Note: the PDK is modified. The flow below ran on IHP SG13G2 with a modified .lib file, in which the cells' delays, pin capacitances and power were randomly rescaled. The results are therefore not those of the original IHP SG13G2. The other PDK files (.lef, .gds, wire RC) are unchanged.

$ cat src/rtl/mem_port_arbiter.sv
// rtl/mem_port_arbiter.sv - shares the byte-wide RAM port between IF refills and MEM loads/stores
module mem_port_arbiter #(
    parameter int ADDR_W = 32,
    parameter int DATA_W = 32
) (
    input  logic              clk,
    input  logic              rst,
    input  logic              if_req,
    input  logic [ADDR_W-1:0] if_addr,
    output logic [DATA_W-1:0] if_data,
    output logic              if_done,
    input  logic              mem_req,
    input  logic              mem_we,
    input  logic [1:0]        mem_width,
    input  logic [ADDR_W-1:0] mem_addr,
    input  logic [DATA_W-1:0] mem_wdata,
    output logic [DATA_W-1:0] mem_rdata,
    output logic              mem_done,
    output logic [ADDR_W-1:0] ram_addr,
    output logic              ram_wr,
    output logic [7:0]        ram_dout,
    input  logic [7:0]        ram_din,
    output logic              busy
);

    localparam logic [1:0] S_IDLE  = 2'd0;
    localparam logic [1:0] S_READ  = 2'd1;
    localparam logic [1:0] S_WRITE = 2'd2;
    localparam logic [1:0] S_DONE  = 2'd3;

    logic [1:0]        state;
    logic              gnt_mem;
    logic              last_mem;
    logic [2:0]        nbytes;
    logic [2:0]        step;
    logic [DATA_W-1:0] wbuf;
    logic [DATA_W-1:0] rbuf;
    logic [DATA_W-1:0] rd_merged;
    logic [1:0]        byte_sel;
    logic [2:0]        mem_n;
    logic              mem_win;
    logic              gnt_req;

    // MEM wins unless it was the last one served while IF is also waiting.
    assign mem_win = mem_req & (~if_req | ~last_mem);
    assign mem_n   = (mem_width == 2'd0) ? 3'd1 : (mem_width == 2'd1) ? 3'd2 : 3'd4;
    assign gnt_req = gnt_mem ? mem_req : if_req;

    // In READ, step k (k>=1) captures byte k-1; step 4 wraps to byte 3.
    assign byte_sel = step[1:0] - 2'd1;

    always_comb begin
        rd_merged = rbuf;
        if (step != 3'd0) begin
            rd_merged[{byte_sel, 3'b000} +: 8] = ram_din;
        end
    end

    always_ff @(posedge clk or negedge rst) begin
        if (!rst) begin
            state     <= S_IDLE;
            gnt_mem   <= 1'b0;
            last_mem  <= 1'b0;
            nbytes    <= 3'd0;
            step      <= 3'd0;
            wbuf      <= '0;
            rbuf      <= '0;
            if_data   <= '0;
            if_done   <= 1'b0;
            mem_rdata <= '0;
            mem_done  <= 1'b0;
            ram_addr  <= '0;
            ram_wr    <= 1'b0;
            ram_dout  <= 8'h00;
            busy      <= 1'b0;
        end else begin
            case (state)
                S_IDLE: begin
                    if (mem_req || if_req) begin
                        busy <= 1'b1;
                        step <= 3'd0;
                        rbuf <= '0;
                        if (mem_win) begin
                            gnt_mem  <= 1'b1;
                            last_mem <= 1'b1;
                            nbytes   <= mem_n;
                            ram_addr <= mem_addr;
                            wbuf     <= mem_wdata;
                            ram_dout <= mem_wdata[7:0];
                            ram_wr   <= mem_we;
                            state    <= mem_we ? S_WRITE : S_READ;
                        end else begin
                            gnt_mem  <= 1'b0;
                            last_mem <= 1'b0;
                            nbytes   <= 3'd4;
                            ram_addr <= if_addr;
                            ram_wr   <= 1'b0;
                            state    <= S_READ;
                        end
                    end
                end
                S_READ: begin
                    if (!gnt_req) begin
                        state <= S_IDLE;
                        busy  <= 1'b0;
                    end else begin
                        rbuf <= rd_merged;
                        step <= step + 3'd1;
                        if (step + 3'd1 < nbytes) begin
                            ram_addr <= ram_addr + ADDR_W'(1);
                        end
                        if (step == nbytes) begin
                            state <= S_DONE;
                            if (gnt_mem) begin
                                mem_done  <= 1'b1;
                                mem_rdata <= rd_merged;
                            end else begin
                                if_done <= 1'b1;
                                if_data <= rd_merged;
                            end
                        end
                    end
                end
                S_WRITE: begin
                    step <= step + 3'd1;
                    if (step + 3'd1 == nbytes) begin
                        ram_wr   <= 1'b0;
                        mem_done <= 1'b1;
                        state    <= S_DONE;
                    end else begin
                        ram_addr <= ram_addr + ADDR_W'(1);
                        ram_dout <= wbuf[15:8];
                        wbuf     <= {8'h00, wbuf[DATA_W-1:8]};
                    end
                end
                default: begin
                    if_done  <= 1'b0;
                    mem_done <= 1'b0;
                    busy     <= 1'b0;
                    state    <= S_IDLE;
                end
            endcase
        end
    end

endmodule

$ cat config.mk
export PLATFORM = ihp-sg13g2
export DESIGN_NAME = mem_port_arbiter
export DESIGN_NICKNAME = d
export VERILOG_FILES = /design/src/rtl/mem_port_arbiter.sv
export SDC_FILE = /design/constraint.sdc
export NUM_CORES = 1
export LEC_CHECK = 0
export BUFFER_PORTS_ARGS = -buffer_cell sg13g2_buf_2
export CAP_MARGIN = 20
export CORE_ASPECT_RATIO = 0.7
export CORE_MARGIN = 20
export CORE_UTILIZATION = 40
export CTS_BUF_LIST = sg13g2_buf_16
export DETAILED_ROUTE_END_ITERATION = 8
export LIB_FILES = /design/modified/sg13g2_stdcell_typ_1p20V_25C.lib
export PLACE_DENSITY = 0.59
export SLEW_MARGIN = 20
export SYNTH_ARGS = -nofsm -noshare
export SYNTH_HDL_FRONTEND = slang
export SYNTH_SLANG_ARGS = --single-unit
export TNS_END_PERCENT = 10
$ cat constraint.sdc
create_clock -name clk -period 2.43 [get_ports clk]
set_input_delay 0.243 -clock clk [delete_from_list [all_inputs] [get_ports clk]]
set_output_delay 0.243 -clock clk [all_outputs]
set_load 0.03 [all_outputs]
$ cat ihp-sg13g2_excerpts/config.mk
# Some lines of ihp-sg13g2/config.mk
# The design's config.mk overrides what is set with ?=.
export DONT_USE_CELLS += \
sg13g2_lgcp_1 \
sg13g2_sighold \
sg13g2_slgcp_1 \
sg13g2_dfrbp_2
export CORE_MARGIN ?= 17.5
export PLACE_DENSITY ?= 0.65
export MIN_ROUTING_LAYER    ?= Metal2
export MAX_ROUTING_LAYER    ?= Metal5
$ cat ihp-sg13g2_excerpts/tech.lef
# Some lines of ihp-sg13g2/lef/sg13g2_tech.lef
LAYER Metal1
  TYPE ROUTING ;
  DIRECTION HORIZONTAL ;
  PITCH 0.42 ;
  WIDTH 0.16 ;
END Metal1
LAYER Metal2
  TYPE ROUTING ;
  DIRECTION VERTICAL ;
  PITCH 0.48 ;
  WIDTH 0.20 ;
END Metal2
LAYER Metal3
  TYPE ROUTING ;
  DIRECTION HORIZONTAL ;
  PITCH 0.42 ;
  WIDTH 0.20 ;
END Metal3
LAYER Metal4
  TYPE ROUTING ;
  DIRECTION VERTICAL ;
  PITCH 0.48 ;
  WIDTH 0.20 ;
END Metal4
LAYER Metal5
  TYPE ROUTING ;
  DIRECTION HORIZONTAL ;
  PITCH 0.42 ;
  WIDTH 0.20 ;
END Metal5
# Some lines of ihp-sg13g2/lef/sg13g2_stdcell.lef
SITE CoreSite
  CLASS CORE ;
  SIZE 0.48 BY 3.78 ;
END CoreSite
$ cat ihp-sg13g2_excerpts/setRC.tcl
# Some lines of ihp-sg13g2/setRC.tcl
# kohm/um and pF/um, for estimates until the routed wires are extracted.
set_layer_rc -layer Metal2 -resistance 2.53519E-03 -capacitance 1.69121E-04
set_layer_rc -layer Metal3 -resistance 1.54329E-03 -capacitance 1.82832E-04
set_layer_rc -layer Metal4 -resistance 6.31424E-04 -capacitance 1.66454E-04
set_layer_rc -layer Metal5 -resistance 6.84051E-04 -capacitance 8.57431E-05
set_wire_rc -signal -resistance 2.07259E-03 -capacitance 1.73072E-04
set_wire_rc -clock -resistance 2.48603E-03 -capacitance 1.44812E-04
$ cat ihp-sg13g2_excerpts/modified/cells.lib
/* modified .lib (not the original values) */
/* Excerpt of the modified library that the flow read. It holds, for a selection of cell families,
   the type with the most total area after synthesis of the first run. It also covers part of the
   worst setup path after synthesis of the first run. Delay tables are given for some arcs of that
   path, cut to the rows and columns near its slews and loads. Where several tables fit an arc's
   edges, the slowest sets its delay; tables that set no delay on this path are left out. Further
   tables are examples, with their first few index points only. Other cells, attributes and tables
   are omitted. */
/* /design/modified/sg13g2_stdcell_typ_1p20V_25C.lib (modified) */
library (sg13g2_stdcell_typ_1p20V_25C) {
  delay_model : table_lookup;
  capacitive_load_unit (1,pf);
  leakage_power_unit : "1pW";
  time_unit : "1ns";
  voltage_unit : "1V";
  input_threshold_pct_fall : 50;
  input_threshold_pct_rise : 50;
  nom_voltage : 1.2;
  output_threshold_pct_fall : 50;
  output_threshold_pct_rise : 50;
  slew_lower_threshold_pct_fall : 20;
  slew_lower_threshold_pct_rise : 20;
  slew_upper_threshold_pct_fall : 80;
  slew_upper_threshold_pct_rise : 80;
  power_lut_template (POWER_7x7ds1) {
    variable_1 : input_transition_time;
    variable_2 : total_output_net_capacitance;
  }
  lu_table_template (TIMING_DELAY_7x7ds1) {
    variable_1 : input_net_transition;
    variable_2 : total_output_net_capacitance;
  }
  power_lut_template (passive_POWER_7x1ds1) {
    variable_1 : input_transition_time;
  }
  cell (sg13g2_a21o_1) {
    area : 12.7008;
    pin (X) {
      direction : "output";
      function : "((A1*A2)+B1)";
      timing () {
        related_pin : "A2";
        timing_sense : positive_unate;
        timing_type : combinational;
        when : "!B1";
        cell_fall (TIMING_DELAY_7x7ds1) {
          index_1 ("0.0186, 0.0966, 0.174");
          index_2 ("0.001, 0.0234, 0.039");
          values ( \
            "0.0955253, 0.156781, 0.191152", \
            "0.125214, 0.187095, 0.221407", \
            "0.145875, 0.209064, 0.243658" \
          );
        }
      }
    }
    pin (A1) {
      direction : "input";
      capacitance : 0.00339697;
    }
    pin (A2) {
      direction : "input";
      capacitance : 0.00350918;
    }
    pin (B1) {
      direction : "input";
      capacitance : 0.00328954;
    }
  }
  cell (sg13g2_a22oi_1) {
    area : 10.8486;
    cell_leakage_power : 211.075;
    pin (Y) {
      direction : "output";
      function : "!((A1*A2)+(B1*B2))";
      timing () {
        related_pin : "B1";
        timing_sense : negative_unate;
        timing_type : combinational;
        when : "(A1 * !A2)";
        cell_rise (TIMING_DELAY_7x7ds1) {
          index_1 ("0.0186, 0.0966");
          index_2 ("0.001, 0.0234, 0.039");
          values ( \
            "0.0541616, 0.179821, 0.265512", \
            "0.0832139, 0.213966, 0.299922" \
          );
        }
      }
    }
    pin (A1) {
      direction : "input";
      capacitance : 0.00387951;
    }
    pin (A2) {
      direction : "input";
      capacitance : 0.00386961;
    }
    pin (B1) {
      direction : "input";
      capacitance : 0.00379734;
    }
    pin (B2) {
      direction : "input";
      capacitance : 0.00376924;
    }
  }
  cell (sg13g2_and2_1) {
    area : 9.072;
    cell_leakage_power : 258.707;
    pin (X) {
      direction : "output";
      function : "(A*B)";
    }
    pin (A) {
      direction : "input";
      capacitance : 0.00223745;
    }
    pin (B) {
      direction : "input";
      capacitance : 0.00223179;
    }
  }
  cell (sg13g2_and3_1) {
    area : 12.7008;
    pin (X) {
      direction : "output";
      function : "(A*B*C)";
      timing () {
        related_pin : "C";
        timing_sense : positive_unate;
        timing_type : combinational;
        cell_rise (TIMING_DELAY_7x7ds1) {
          index_1 ("0.0186, 0.0966");
          index_2 ("0.001, 0.0234");
          values ( \
            "0.0669279, 0.115911", \
            "0.0858, 0.135207" \
          );
        }
      }
    }
    pin (A) {
      direction : "input";
      capacitance : 0.00223143;
    }
    pin (B) {
      direction : "input";
      capacitance : 0.00221268;
    }
    pin (C) {
      direction : "input";
      capacitance : 0.00221978;
    }
  }
  cell (sg13g2_buf_1) {
    area : 7.2576;
    cell_leakage_power : 279.102;
    pin (X) {
      direction : "output";
      function : "A";
    }
    pin (A) {
      direction : "input";
      capacitance : 0.00276134;
    }
  }
  cell (sg13g2_buf_2) {
    area : 9.072;
    pin (X) {
      direction : "output";
      function : "A";
      timing () {
        related_pin : "A";
        timing_sense : positive_unate;
        timing_type : combinational;
        cell_rise (TIMING_DELAY_7x7ds1) {
          index_1 ("0.0186, 0.0966");
          index_2 ("0.001, 0.0468, 0.078");
          values ( \
            "0.0431726, 0.0971755, 0.130875", \
            "0.0720015, 0.126837, 0.160499" \
          );
        }
      }
    }
    pin (A) {
      direction : "input";
      capacitance : 0.0031955;
    }
  }
  cell (sg13g2_dfrbpq_1) {
    area : 48.9888;
    cell_leakage_power : 1281.4;
    pin (Q) {
      direction : "output";
      function : "IQ";
      timing () {
        related_pin : "CLK";
        timing_sense : non_unate;
        timing_type : rising_edge;
        cell_rise (TIMING_DELAY_7x7ds1) {
          index_1 ("0.0186, 0.0966");
          index_2 ("0.001, 0.0234, 0.039");
          values ( \
            "0.101603, 0.144011, 0.172167", \
            "0.126024, 0.168806, 0.197037" \
          );
        }
      }
    }
    pin (CLK) {
      direction : "input";
      capacitance : 0.00274198;
      internal_power () {
        rise_power (passive_POWER_7x1ds1) {
          index_1 ("0.0186, 0.0966");
          values ( \
            "0.0104945, 0.0101275" \
          );
        }
      }
    }
    pin (D) {
      direction : "input";
      capacitance : 0.00140542;
    }
    pin (RESET_B) {
      direction : "input";
      capacitance : 0.00503579;
    }
    ff (IQ,IQN) {
      clear : "RESET_B'";
      clocked_on : "CLK";
      next_state : "D";
    }
  }
  cell (sg13g2_inv_1) {
    area : 5.4432;
    cell_leakage_power : 115.296;
    pin (Y) {
      direction : "output";
      function : "!(A)";
      timing () {
        related_pin : "A";
        timing_sense : negative_unate;
        timing_type : combinational;
        cell_fall (TIMING_DELAY_7x7ds1) {
          index_1 ("0.0186, 0.0966");
          index_2 ("0.001, 0.0234");
          values ( \
            "0.0182931, 0.0663763", \
            "0.0365095, 0.108422" \
          );
        }
      }
    }
    pin (A) {
      direction : "input";
      capacitance : 0.00278143;
    }
  }
  cell (sg13g2_mux2_1) {
    area : 18.144;
    cell_leakage_power : 396.606;
    pin (X) {
      direction : "output";
      function : "(!S*A0)+(S*A1)";
      timing () {
        related_pin : "A0";
        timing_sense : positive_unate;
        timing_type : combinational;
        cell_rise (TIMING_DELAY_7x7ds1) {
          index_1 ("0.0186, 0.0966, 0.174");
          index_2 ("0.001, 0.0234");
          values ( \
            "0.0412141, 0.0780547", \
            "0.0597405, 0.0967547", \
            "0.0723476, 0.109828" \
          );
        }
      }
      internal_power () {
        related_pin : "S";
        rise_power (POWER_7x7ds1) {
          index_1 ("0.0186, 0.0966, 0.174");
          index_2 ("0.001, 0.0234, 0.039");
          values ( \
            "0.00680758, 0.00709303, 0.00711365", \
            "0.00673907, 0.00701005, 0.00705385", \
            "0.00671567, 0.00693355, 0.00697975" \
          );
        }
      }
    }
    pin (A0) {
      direction : "input";
      capacitance : 0.00261372;
    }
    pin (A1) {
      direction : "input";
      capacitance : 0.00271153;
    }
    pin (S) {
      direction : "input";
      capacitance : 0.00474729;
    }
  }
  cell (sg13g2_nand2_1) {
    area : 7.2576;
    cell_leakage_power : 199.052;
    pin (Y) {
      direction : "output";
      function : "!(A*B)";
    }
    pin (A) {
      direction : "input";
      capacitance : 0.00352083;
    }
    pin (B) {
      direction : "input";
      capacitance : 0.00363331;
    }
  }
  cell (sg13g2_nand3_1) {
    area : 9.072;
    pin (Y) {
      direction : "output";
      function : "!(A*B*C)";
      timing () {
        related_pin : "B";
        timing_sense : negative_unate;
        timing_type : combinational;
        cell_fall (TIMING_DELAY_7x7ds1) {
          index_1 ("0.0186, 0.0966");
          index_2 ("0.001, 0.0234");
          values ( \
            "0.02879, 0.101867", \
            "0.0428225, 0.120455" \
          );
        }
      }
    }
    pin (A) {
      direction : "input";
      capacitance : 0.00351332;
    }
    pin (B) {
      direction : "input";
      capacitance : 0.00367158;
    }
    pin (C) {
      direction : "input";
      capacitance : 0.00363459;
    }
  }
  cell (sg13g2_nor2_1) {
    area : 7.2576;
    cell_leakage_power : 119.41;
    pin (Y) {
      direction : "output";
      function : "!(A+B)";
      timing () {
        related_pin : "A";
        timing_sense : negative_unate;
        timing_type : combinational;
        cell_rise (TIMING_DELAY_7x7ds1) {
          index_1 ("0.0186, 0.0966");
          index_2 ("0.001, 0.0234");
          values ( \
            "0.0239103, 0.0985627", \
            "0.037398, 0.116303" \
          );
        }
      }
    }
    pin (A) {
      direction : "input";
      capacitance : 0.0035576;
    }
    pin (B) {
      direction : "input";
      capacitance : 0.0034153;
    }
  }
  cell (sg13g2_o21ai_1) {
    area : 9.072;
    cell_leakage_power : 276.075;
    pin (Y) {
      direction : "output";
      function : "!((A1+A2)*B1)";
      timing () {
        related_pin : "A1";
        timing_sense : negative_unate;
        timing_type : combinational;
        cell_rise (TIMING_DELAY_7x7ds1) {
          index_1 ("0.0186, 0.0966");
          index_2 ("0.001, 0.0234");
          values ( \
            "0.0621626, 0.207973", \
            "0.0886739, 0.23811" \
          );
        }
      }
      internal_power () {
        related_pin : "B1";
        rise_power (POWER_7x7ds1) {
          index_1 ("0.0186, 0.0966, 0.174");
          index_2 ("0.001, 0.0234, 0.039");
          values ( \
            "0.00134639, 0.00175468, 0.00174862", \
            "0.00122446, 0.00156704, 0.00159802", \
            "0.00134234, 0.00145203, 0.00156044" \
          );
        }
      }
    }
    pin (A1) {
      direction : "input";
      capacitance : 0.00377614;
    }
    pin (A2) {
      direction : "input";
      capacitance : 0.00374147;
    }
    pin (B1) {
      direction : "input";
      capacitance : 0.00359479;
    }
  }
  cell (sg13g2_or2_1) {
    area : 9.072;
    cell_leakage_power : 144.768;
    pin (X) {
      direction : "output";
      function : "(A+B)";
      timing () {
        related_pin : "A";
        timing_sense : positive_unate;
        timing_type : combinational;
        cell_rise (TIMING_DELAY_7x7ds1) {
          index_1 ("0.0186, 0.0966, 0.174");
          index_2 ("0.001, 0.0234");
          values ( \
            "0.030438, 0.0660641", \
            "0.0505064, 0.0864151", \
            "0.0634484, 0.0998266" \
          );
        }
      }
    }
    pin (A) {
      direction : "input";
      capacitance : 0.00241938;
    }
    pin (B) {
      direction : "input";
      capacitance : 0.00225118;
    }
  }
  cell (sg13g2_xor2_1) {
    area : 14.5152;
    cell_leakage_power : 286.466;
    pin (X) {
      direction : "output";
      function : "(A^B)";
      timing () {
        related_pin : "A";
        timing_sense : non_unate;
        timing_type : combinational;
        cell_rise (TIMING_DELAY_7x7ds1) {
          index_1 ("0.0186, 0.0966");
          index_2 ("0.001, 0.0234, 0.039");
          values ( \
            "0.0393466, 0.127747, 0.188292", \
            "0.0585175, 0.149924, 0.210666" \
          );
        }
      }
    }
    pin (A) {
      direction : "input";
      capacitance : 0.00637725;
    }
    pin (B) {
      direction : "input";
      capacitance : 0.00570053;
    }
  }
}
(results with the modified .lib)
* The excerpt's cells in the synthesized netlist of the first run *
cells by type
  cell type                      number  total area (um2)
  dfrbpq_1                       173     8,475.1
  mux2_1                         117     2,122.8
  o21ai_1                        91      825.6
  nand2_1                        108     783.8
  a22oi_1                        61      661.8
  nand3_1                        59      535.2
  inv_1                          66      359.3
  buf_1                          47      341.1
  and2_1                         29      263.1
  buf_2                          25      226.8
  nor2_1                         22      159.7
  a21o_1                         11      139.7
  or2_1                          4       36.3
  and3_1                         2       25.4
  xor2_1                         1       14.5
  types not in the excerpt (16)  113     1,242.9
  all cells                      929     16,213.0

* Worst setup path after synthesis of the first run, arc by arc *
OpenSTA, ideal clock, no wires.

start of the path
  kind = input to register
  arrival at the input port = 0.2430 ns

arc by arc
  cell type  arc    transitions  input transition (ns)  fanout  load capacitance (pF)  arc delay (ns)
  inv_1      A->Y   rise->fall   0.0000                 3       0.0102                 0.0313
  a21o_1     A2->X  fall->fall   0.0308                 1       0.0036                 0.1074
  a22oi_1    B1->Y  fall->rise   0.0280                 1       0.0032                 0.0703
  buf_2      A->X   rise->rise   0.0654                 7       0.0244                 0.0884
  and3_1     C->X   rise->rise   0.0476                 1       0.0047                 0.0821
  buf_4      A->X   rise->rise   0.0252                 5       0.0190                 0.0686
  buf_4      A->X   rise->rise   0.0280                 10      0.0381                 0.0818
  nand3_1    B->Y   rise->fall   0.0421                 1       0.0034                 0.0412
  a21o_1     A2->X  fall->fall   0.0308                 1       0.0014                 0.1013

at the end point
  data arrival time = 0.9154 ns
  data required time = 2.3530 ns
  slack = 1.4377 ns

(results with the modified .lib)
==> results of run 1 <==
==> critical path, delay by kind of cell (launching register included) <==
kind	cells	cell delay, ns
buffers and inverters	4	0.43
AOI/OAI and AO/OA	3	0.49
DFF	1	0.17
xor gates and xnor gates	1	0.13
muxes	1	0.10
==> worst max-delay path by stage <==
stage | from | end | cells after the start
5_1_grt | step[2]$_DFFE_PN0P_ | ram_dout[3]$_DFFE_PN0P_ | 9
3_5_place_dp | mem_req | ram_addr[30]$_DFFE_PN0P_ | 9
2_1_floorplan | mem_req | ram_addr[0]$_DFFE_PN0P_ | 9
4_1_cts | step[2]$_DFFE_PN0P_ | ram_addr[3]$_DFFE_PN0P_ | 9
6_report | step[2]$_DFFE_PN0P_ | ram_dout[3]$_DFFE_PN0P_ | 9
3_3_place_gp | mem_req | ram_addr[31]$_DFFE_PN0P_ | 9
==> synth_stat cells, types with 4 or more instances <==
master and count:
buf_1 47, buf_8 4, or2_1 4, buf_2 25
buf_4 9, nor2b_1 10, and2_1 29, nand2b_1 13
nand3_1 59, dfrbpq_1 173, nand2_1 108, nor3_1 7
inv_1 66, a221oi_1 4, nor4_1 7, nor2_1 22
mux2_1 117, a21oi_1 36, a22oi_1 61, a21o_1 11
nand4_1 15, o21ai_1 91
==> stage by stage <==
stage / instances / hold WS, ns / util (%) / power [mW]
after floorplan: 929 / 0.172 / - / 8.29
after global placement: 1158 / 0.178 / 46.3 / 9.41
after detailed placement: 1158 / 0.181 / 46.3 / 9.46
after CTS: 1220 / 0.116 / 52.2 / 12.7
after global routing: 1220 / 0.136 / 52.2 / 13.3
final: 1220 / 0.162 / 52.2 / 12.6
==> routing by layer <==
layer   GRT usage [%]  up-vias  share of wire, %
Metal2           19.3     3475                51
Metal3           14.3      119                47
Metal1              -     3930                 -
Metal4         0.0150        0               1.5
Metal5              0        -                 0
==> logic make-up after synthesis <==
logic type	share of synthesized area, %
AND/OR/NAND/NOR	14.9
AO/OA/AOI/OAI	12.5
flip-flops	52.3
buffers and inverters	7.11
multiplexers	13.1
XOR/XNOR	0.0895
==> cell type report <==
type	count	area (sq um)
clock inverter	13	70.8
inverter	66	359
multi-input combinational	605	6590
fill	2195	18700
clock buffer	49	2220
sequential	173	8480
timing repair buffer	314	2680
==> state kept, by name, summed over array words and instances, names as in the netlist <==
name,flops
ram_addr,32
step,3
ram_dout,7
if_done,1
rbuf,32
nbytes,3
ram_wr,1
state,2
busy,1
last_mem,1
wbuf,25
mem_rdata,32
if_data,32
mem_done,1
==> power by group through the flow <==
stage                     clock (mW)  sequential [mW]  combinational [mW]
after floorplan                    0             5.88                2.41
after global placement             0             5.56                3.85
after detailed placement           0             5.55                3.90
after CTS                       3.23             5.54                3.91
after global routing            3.35             5.63                4.28
final                           3.20             5.54                3.88
==> impl_metrics.tcl, run 1 <==
set metrics [dict create \
    status "finished, violations left" \
    violations "fanout limit" \
    core_area_sq_um 39100 \
    track_usage_pct 8.29 \
    gp_congestion 0.560 \
    place_area_sq_um 18100 \
    syn-cell-area_sq_um 16200 \
    postCtsResizedCells 0 \
    worst_slack_ns 1.04 \
    p_sw_mw 4.44 \
    drv_fanout 1 \
    grt_max_degree 17 \
    vias_per_cell 6.17 \
    drive_gt1_share_pct 22.4 \
    cp.arrival_ns 1.53 \
    fin_crit_sh_pct 57.4 \
    path_max_fanout 7 \
    cp_slowest_cell "a22oi_1" \
    synth_area_leader_cell "dfrbpq_1" \
    area_delta_synth_final_pct 25.8 \
    p_comb_share_pct 30.8 \
    final_cell_mix "219 x buf_2, 173 x dfrbpq_1, 117 x mux2_1" \
    yosys_warnings 1 \
    wl_metal4_um 558 \
    finalCriticalPeriod_ns 1.39 \
    hold-path-cell-count 3 \
    clockBufferDepth 3 \
    grt_pass1_vias 7973 \
    fmax_mhz 717 \
    drt_iter0_drc 216 \
    clk_pin_slew_ns 0.02 \
    min_from "mem_we" \
    ant_nets 0 \
    whs_endpoint "state[1]$_DFFE_PN0P_" \
    r2r_cells 9 \
    synth-main-ff-cell "dfrbpq_1" \
    final_common_cell "buf_2" \
    cts_setup_buffers 0 \
    final-setup-viol-count 0 \
    slew-limit-headroom_pct 80.1 \
    htreeDepth 5 \
    rsz0062_at_grt "no" \
    pwr-share-seq_pct 43.9 \
    ios 219 \
    port_buffers 218 \
    initial_core_util_pct 41.5 \
    tns_ns 0 \
    synth_area_leaders "dfrbpq_1 52%, mux2_1 13%, o21ai_1 5.1%" \
    avgSynthCellArea_sq_um 17.5 \
    cap_violations 0 \
    vias 7524 \
    finalHoldViolCount 0 \
    slowest_delay_ns 0.22 \
    pwr-share-clk_pct 25.3 \
    num_antenna_cells 0 \
    clk_latency_ns 0.23 \
    pre_cts_slack_ns 0.898 \
    wl_metal2_um 19400 \
    synth_cells 929 \
    worstSetupStartpointType "flip-flop" \
    reg2reg_slack_ns 1.04 \
    drtPass1Iterations 4 \
    die_w_um 281 \
    cts-root-buf "buf_16" \
    cts_tree "built" \
    finalMaxSlewViolations 0 \
    worst-slew-pin-transition_ns 0.498 \
    yosysTopAreaCellShare_pct 52.3 \
    worstSetupPathType "reg2reg" \
    dp_hpwl_um 29100 \
    powerDensity_nw_per_um2 619 \
    syn_nets 1040 \
    die_area_sq_um 58500 \
    irDropWorstVdd_uv 7180 \
    p_int_mw 8.18 \
    path_cells "xor2_1, mux2_1, a22oi_1, a21oi_2, buf_1, buf_1, buf_1, buf_1, o21ai_1" \
    rr_endpoint "ram_dout[3]$_DFFE_PN0P_" \
    cts_buffers 49 \
    nets 1320 \
    p_leak_nw 2890 \
    r2r-start "step[2]$_DFFE_PN0P_" \
    holdBufCountCts 0 \
    end_kind "flip-flop" \
    cpMostUsedCell "buf_1" \
    wl_um 37800 \
    ys_seq_area_share_pct 52.3 \
    swShare_pct 35.2 \
    grt_pass1_wl_um 56500 \
    antenna_found_initial 0 \
    ys_types 31 \
    tap_cells 0 \
    die_h_um 208 \
    critPathRequiredTime_ns 2.57 \
    wl_per_cell_um 31.0 \
    cts_sinks 173 \
    stdcell_area_sq_um 20400 \
    drc 0 \
    dr_wl_metal3_um 17800 \
    min_path_type "in2reg" \
    rows 43 \
    gr-total-overflow 0 \
    yosys_register_bits 173 \
    fin_skew_ns 0.0175 \
]
Power figures use the tool's default switching activity.
==> run 2, diff against run 1 <==
--- a/config.mk
+++ b/config.mk
@@ -5,6 +5,7 @@
 export SDC_FILE = /design/constraint.sdc
 export NUM_CORES = 1
 export LEC_CHECK = 0
+export ABC_AREA = 1
 export BUFFER_PORTS_ARGS = -buffer_cell sg13g2_buf_2
 export CAP_MARGIN = 20
 export CORE_ASPECT_RATIO = 0.7
@@ -13,7 +14,7 @@
 export CTS_BUF_LIST = sg13g2_buf_16
 export DETAILED_ROUTE_END_ITERATION = 8
 export LIB_FILES = /design/modified/sg13g2_stdcell_typ_1p20V_25C.lib
-export PLACE_DENSITY = 0.59
+export PLACE_DENSITY = 0.6
 export SLEW_MARGIN = 20
 export SYNTH_ARGS = -nofsm -noshare
 export SYNTH_HDL_FRONTEND = slang
==> constraint.sdc (replaced) <==
create_clock -name clk -period 1.3 [get_ports clk]
set_input_delay 0.13 -clock clk [delete_from_list [all_inputs] [get_ports clk]]
set_output_delay 0.13 -clock clk [all_outputs]
set_load 0.03 [all_outputs]
(results with the modified .lib)
==> run 2 against run 1 <==
- the flow still finishes with violations (fanout limit)
- combinational power grew 100%
- final cell count grew 8.4%
- count of clock-buffer cells in the layout is the same
- non-clock buffer count grew 35
- synthesized cell count grew 4.7%
==> impl_metrics.tcl, run 2 <==
set metrics [dict create \
    status "finished, violations left" \
    violations "fanout limit" \
    tap_cells 0 \
    cts-root-buf "buf_16" \
    use_metal4_pct 0 \
    synth_cells 973 \
    drtPass1Iterations 4 \
    dp.cells 1252 \
    use_metal2_pct 18.1 \
    synth.most_common_cell "dfrbpq_1" \
    worstSetupPathType "reg2reg" \
    stdcell_count 1322 \
    powerDensity_nw_per_um2 1190 \
    worst_slack_ns 0.0139 \
    finalHoldViolCount 0 \
    drv_fanout 1 \
    ys_types 27 \
    gr-total-overflow 0 \
    die_area_sq_um 56800 \
    path_buf_inv 2 \
    drc 0 \
    final-setup-viol-count 0 \
    finalCriticalPeriod_ns 1.29 \
    htreeDepth 5 \
    synth-main-ff-cell "dfrbpq_1" \
    vias_per_cell 5.64 \
    synth_area_leaders "dfrbpq_1 54%, mux2_1 8.9%, o21ai_1 7.5%" \
    cap_violations 0 \
    die_h_um 205 \
    min_path_type "in2reg" \
    grt.busiest_layer "Metal2" \
    drt_iter0_drc 278 \
    track_usage_pct 8.28 \
    num_antenna_cells 0 \
    worst-slew-pin-transition_ns 0.290 \
    wl_per_cell_um 27.5 \
    nets 1422 \
    ant_nets 0 \
    cpMostUsedCell "nor3_2" \
    grt_max_degree 17 \
    syn-cell-area_sq_um 15600 \
    cp.arrival_ns 1.44 \
    synth_common_cells "173 x dfrbpq_1, 142 x inv_1, 130 x o21ai_1" \
    critPathRequiredTime_ns 1.45 \
    yosysTopAreaCellShare_pct 54.2 \
    holdBufCountCts 0 \
    gr-usage-metal3_pct 15.2 \
    yosys_register_bits 173 \
    cp_slowest_cell "dfrbpq_1" \
    tns_ns 0 \
    final_cell_mix "244 x buf_2, 172 x dfrbpq_1, 154 x inv_1" \
    path_delay_family "simple AND/OR/NAND/NOR gates" \
    clk_pin_slew_ns 0.02 \
    place_area_sq_um 18200 \
    end_kind "flip-flop" \
    irDropWorstVdd_uv 87900 \
    rows 43 \
    syn_nets 1084 \
    port_buffers 218 \
    drive_gt1_share_pct 24.4 \
    path_max_fanout 5 \
    area_delta_synth_final_pct 31.5 \
    power.total_mw 24.5 \
    rsz0062_at_grt "yes" \
    worstSetupStartpointType "flip-flop" \
    final_common_cell "buf_2" \
    pre_cts_slack_ns 0.0226 \
    synth_area_leader_cell "dfrbpq_1" \
    cts_tree "built" \
    cts_buffers 49 \
    core_area_sq_um 38400 \
    die_w_um 276 \
    finalMaxSlewViolations 0 \
    cts_sinks 173 \
    grt_pass1_vias 8111 \
    clk_latency_ns 0.23 \
    avgSynthCellArea_sq_um 16.1 \
    clockBufferDepth 3 \
    initial_core_util_pct 40.8 \
    vias 7455 \
    dp_hpwl_um 28800 \
    wl_um 36300 \
    antenna_found_initial 0 \
    yosys_warnings 1 \
    fmax_mhz 778 \
    fin_crit_sh_pct 98.9 \
    stdcell_area_sq_um 20600 \
    slowest_delay_ns 0.13 \
    gp_congestion 0.573 \
    ys_seq_area_share_pct 54.2 \
    slew-limit-headroom_pct 88.4 \
    ios 219 \
    p_leak_nw 2790 \
    fin_skew_ns 0.0123 \
    path_cells "nand2_2, nor3_2, nand4_1, nor3_2, nand4_1, nor3_2, nand4_1, nor3_2, nand4_1, buf_2, nor3_2, nand3_1, nand2_1, nand2_1, nand2_1, nand2_2, nand2_2, inv_2" \
    grt_pass1_wl_um 54900 \
]
[run 2: changes by cell type in the layout (fill, tap and decap cells not counted), moves of 15 or more]
| cell | change |
|---|---|
| buf_2 | +25 |
| mux2_1 | -40 |
| o21ai_1 | +39 |
| inv_1 | +75 |
| nor2_1 | +56 |
| and2_1 | -29 |
| nand3_1 | -15 |
| a21oi_1 | +31 |
| nor3_1 | +20 |
| a22oi_1 | -48 |
[run 2: cells by family after synthesis]
family / after synthesis / share of synthesized area (%)
compound gates: 219 / 13.1
xor+xnor: 3 / 0.278
buf+inv: 207 / 8.06
flops: 173 / 54.2
mux: 77 / 8.93
simple gates: 294 / 15.5
[run 2: routing by layer]
layer	part of all wire, %	up-vias	wire length [um]
Metal1	-	4012	-
Metal2	49	3369	17800
Metal3	50	74	18200
Metal4	1.1	0	384
Metal5	0	-	0
[run 2: cell type report]
cell class                      instances  area (sq um)
Clock buffer                           49          2220
Timing Repair Buffer                  349          3090
Fill cell                            2158         17800
Clock inverter                         13          70.8
Sequential cell                       173          8480
Inverter                              145           797
Multi-Input combinational cell        593          5920
[run 2: power by group]
part	internal [mW]	total, mW	switching [mW]
Clock	3.68	6.00	2.31
Combinational	2.35	7.94	5.59
Sequential	9.78	10.6	0.809
Total	15.8	24.5	8.71
[run 2: worst register-to-register path: cells and delay by family (launching register included)]
kind / cells / stage delay [ns]
flops: 1 / 0.13
buf+inv: 2 / 0.11
simple gates: 16 / 0.97
[run 2: through the flow]
step | util, % | hold WS, ns
2_1_floorplan | - | 0.177
3_3_place_gp | 47.4 | 0.173
3_5_place_dp | 47.4 | 0.173
4_1_cts | 53.4 | 0.00398
5_1_grt | 53.6 | 0.00647
6_report | 53.6 | 0.0276
[run 2: final timing paths]
kind                       slack, ns                  endpoint  cells after the start               startpoint
hold / removal                  0.03      wbuf[25]$_DFFE_PN0P_                      3            mem_wdata[25]
hold reg to reg                 0.18        ram_wr$_DFFE_PN0P_                      2       ram_wr$_DFFE_PN0P_
setup reg to reg                0.01  ram_addr[31]$_DFFE_PN0P_                     18  ram_addr[1]$_DFFE_PN0P_
setup / recovery                0.01  ram_addr[31]$_DFFE_PN0P_                     18  ram_addr[1]$_DFFE_PN0P_
min in group asynchronous       0.18   if_data[17]$_DFFE_PN0P_                      2                      rst
max in group asynchronous       0.77  ram_addr[23]$_DFFE_PN0P_                      3                      rst
[run 2: timing repair]
| action | in CTS | in global routing |
|---|---|---|
| gates resized for setup | 0 | 8 |
| endpoints found under the setup margin | 0 | 16 |
| setup buffers | 0 | 8 |
==> run 3, diff against run 2 <==
--- a/config.mk
+++ b/config.mk
@@ -10,11 +10,11 @@
 export CAP_MARGIN = 20
 export CORE_ASPECT_RATIO = 0.7
 export CORE_MARGIN = 20
-export CORE_UTILIZATION = 40
+export CORE_UTILIZATION = 55
 export CTS_BUF_LIST = sg13g2_buf_16
 export DETAILED_ROUTE_END_ITERATION = 8
 export LIB_FILES = /design/modified/sg13g2_stdcell_typ_1p20V_25C.lib
-export PLACE_DENSITY = 0.6
+export PLACE_DENSITY = 0.8
 export SLEW_MARGIN = 20
 export SYNTH_ARGS = -nofsm -noshare
 export SYNTH_HDL_FRONTEND = slang
==> constraint.sdc (replaced) <==
create_clock -name clk -period 1.22 [get_ports clk]
set_input_delay 0.122 -clock clk [delete_from_list [all_inputs] [get_ports clk]]
set_output_delay 0.122 -clock clk [all_outputs]
set_load 0.03 [all_outputs]
(results with the modified .lib)
==> run 3 against run 2 <==
- the flow still finishes with violations (fanout limit)
- maximum frequency rose by 9.3%
- final cell count rose by 0.76%
- die area fell by 23%
- routed wire length rose by 2.3%
- via count rose by 6.3%
- non-clock buffer count rose by 10
- critical path type unchanged
- critical endpoint is now ram_addr[23]$_DFFE_PN0P_
- largest cell class unchanged
==> impl_metrics.tcl, run 3 (synthesis gave the netlist of run 2 again) <==
set metrics [dict create \
    port_buffers 218 \
    cp.arrival_ns 1.32 \
    grt_pass1_wl_um 56400 \
    fmax_mhz 850 \
    drv_fanout 1 \
    core_area_sq_um 27400 \
    critPathRequiredTime_ns 1.37 \
    nets 1432 \
    gr-total-overflow 0 \
    finalHoldViolCount 0 \
    vias_per_cell 5.95 \
    die_w_um 242 \
    tns_ns 0 \
    clk_pin_slew_ns 0.02 \
    slew-limit-headroom_pct 90.1 \
    irDropWorstVdd_uv 34500 \
    end_kind "flip-flop" \
    place_area_sq_um 18200 \
    stdcell_count 1332 \
    fin_skew_ns 0.00631 \
    area_delta_synth_final_pct 32.3 \
    grt_pass1_vias 7945 \
    pre_cts_slack_ns 0.0277 \
    grt_max_degree 17 \
    die_area_sq_um 43800 \
    drive_gt1_share_pct 23.7 \
    worst_slack_ns 0.0438 \
    final-setup-viol-count 0 \
    ios 219 \
    tap_cells 0 \
    num_antenna_cells 0 \
    die_h_um 181 \
    power.total_mw 26.3 \
    fin_util_pct 75.6 \
    vias 7925 \
    path_max_fanout 4 \
    drtPass1Iterations 6 \
    worstSetupStartpointType "flip-flop" \
    finalMaxSlewViolations 0 \
    drc 0 \
    wl_per_cell_um 27.9 \
    gp_congestion 0.581 \
    violations "fanout limit" \
    p_leak_nw 1350 \
    cts_tree "built" \
    dp.cells 1262 \
    cap_violations 0 \
    powerDensity_nw_per_um2 1270 \
    hold_ws_ns 0.0201 \
    dp_hpwl_um 28300 \
    rows 36 \
    antenna_found_initial 0 \
    final_common_cell "buf_2" \
    cts_sinks 173 \
    stdcell_area_sq_um 20700 \
    rsz0062_at_grt "yes" \
    track_usage_pct 11.0 \
    wl_um 37200 \
    drt_iter0_drc 344 \
    fin_crit_sh_pct 96.4 \
    status "finished, violations left" \
    min_path_type "in2reg" \
    worst-slew-pin-transition_ns 0.249 \
    ant_nets 0 \
    clockBufferDepth 3 \
    finalCriticalPeriod_ns 1.18 \
    initial_core_util_pct 57.2 \
    cts_buffers 49 \
    clk_latency_ns 0.23 \
    cts-root-buf "buf_16" \
    worstSetupPathType "reg2reg" \
    final_cell_mix "238 x buf_2, 171 x dfrbpq_1, 155 x inv_1" \
    htreeDepth 5 \
]
run 3: changes by cell type in the layout (fill, tap and decap cells not counted), sizes merged:
cell	previous run	this run
dlygate4sd3	0	8
buf	398	400
run 3: area by class of cell:
class | count | area (sq um)
inverters | 145 | 795
clock inverters | 13 | 70.8
multi-input cells | 593 | 5920
clock buffers | 49 | 2220
fillers | 1116 | 6670
flip-flops and latches | 173 | 8480
repair buffers | 359 | 3210
run 3: critical path: stages, from the launching register on:
cell and delay, ns:
dfrbpq_2 0.13, nand2_2 0.05, nor3_2 0.06, nand4_1 0.09
nor3_2 0.06, nand4_1 0.08, nor3_2 0.06, nand4_1 0.10
nor3_2 0.06, buf_2 0.07, nand2_1 0.05, nor3_2 0.06
nor2b_2 0.07, nor2_1 0.02, nor2_1 0.04, nor3_1 0.02
a21oi_1 0.05
run 3: per-layer routing:
metal   up-vias  global-route usage, %  part of all wire [%]  routed length (um)
Metal2     3632                   27.2                    51               19000
Metal1     4032                      -                     -                   -
Metal5        -                      0                     0                   0
Metal3      261                   17.7                    45               16800
Metal4        0                  0.119                   3.7                1380
run 3: report_power, final:
part	total [mW]	internal [mW]	switching, mW
clock	6.32	3.92	2.39
sequential	11.3	10.4	0.888
combinational	8.64	2.53	6.11
total	26.3	16.9	9.39
run 3: path summary, 6_finish.rpt:
path,start,to,slack (ns),depth (start not counted)
max reg2reg,ram_addr[1]$_DFFE_PN0P_,ram_addr[23]$_DFFE_PN0P_,0.04,16
min reg2reg,ram_wr$_DFFE_PN0P_,ram_wr$_DFFE_PN0P_,0.18,2
min in group asynchronous,rst,mem_rdata[20]$_DFFE_PN0P_,0.14,2
min,mem_we,ram_wr$_DFFE_PN0P_,0.02,3
max,ram_addr[1]$_DFFE_PN0P_,ram_addr[23]$_DFFE_PN0P_,0.04,16
max in group asynchronous,rst,rbuf[21]$_DFFE_PN0P_,0.74,4
run 3: repair_timing:
item | 4_1_cts | 5_1_grt
hold buffers | 8 | 0
setup buffers | 0 | 0
endpoints found under the hold margin | 8 | 0
resized for setup | 0 | 12
endpoints found under the setup margin | 0 | 18
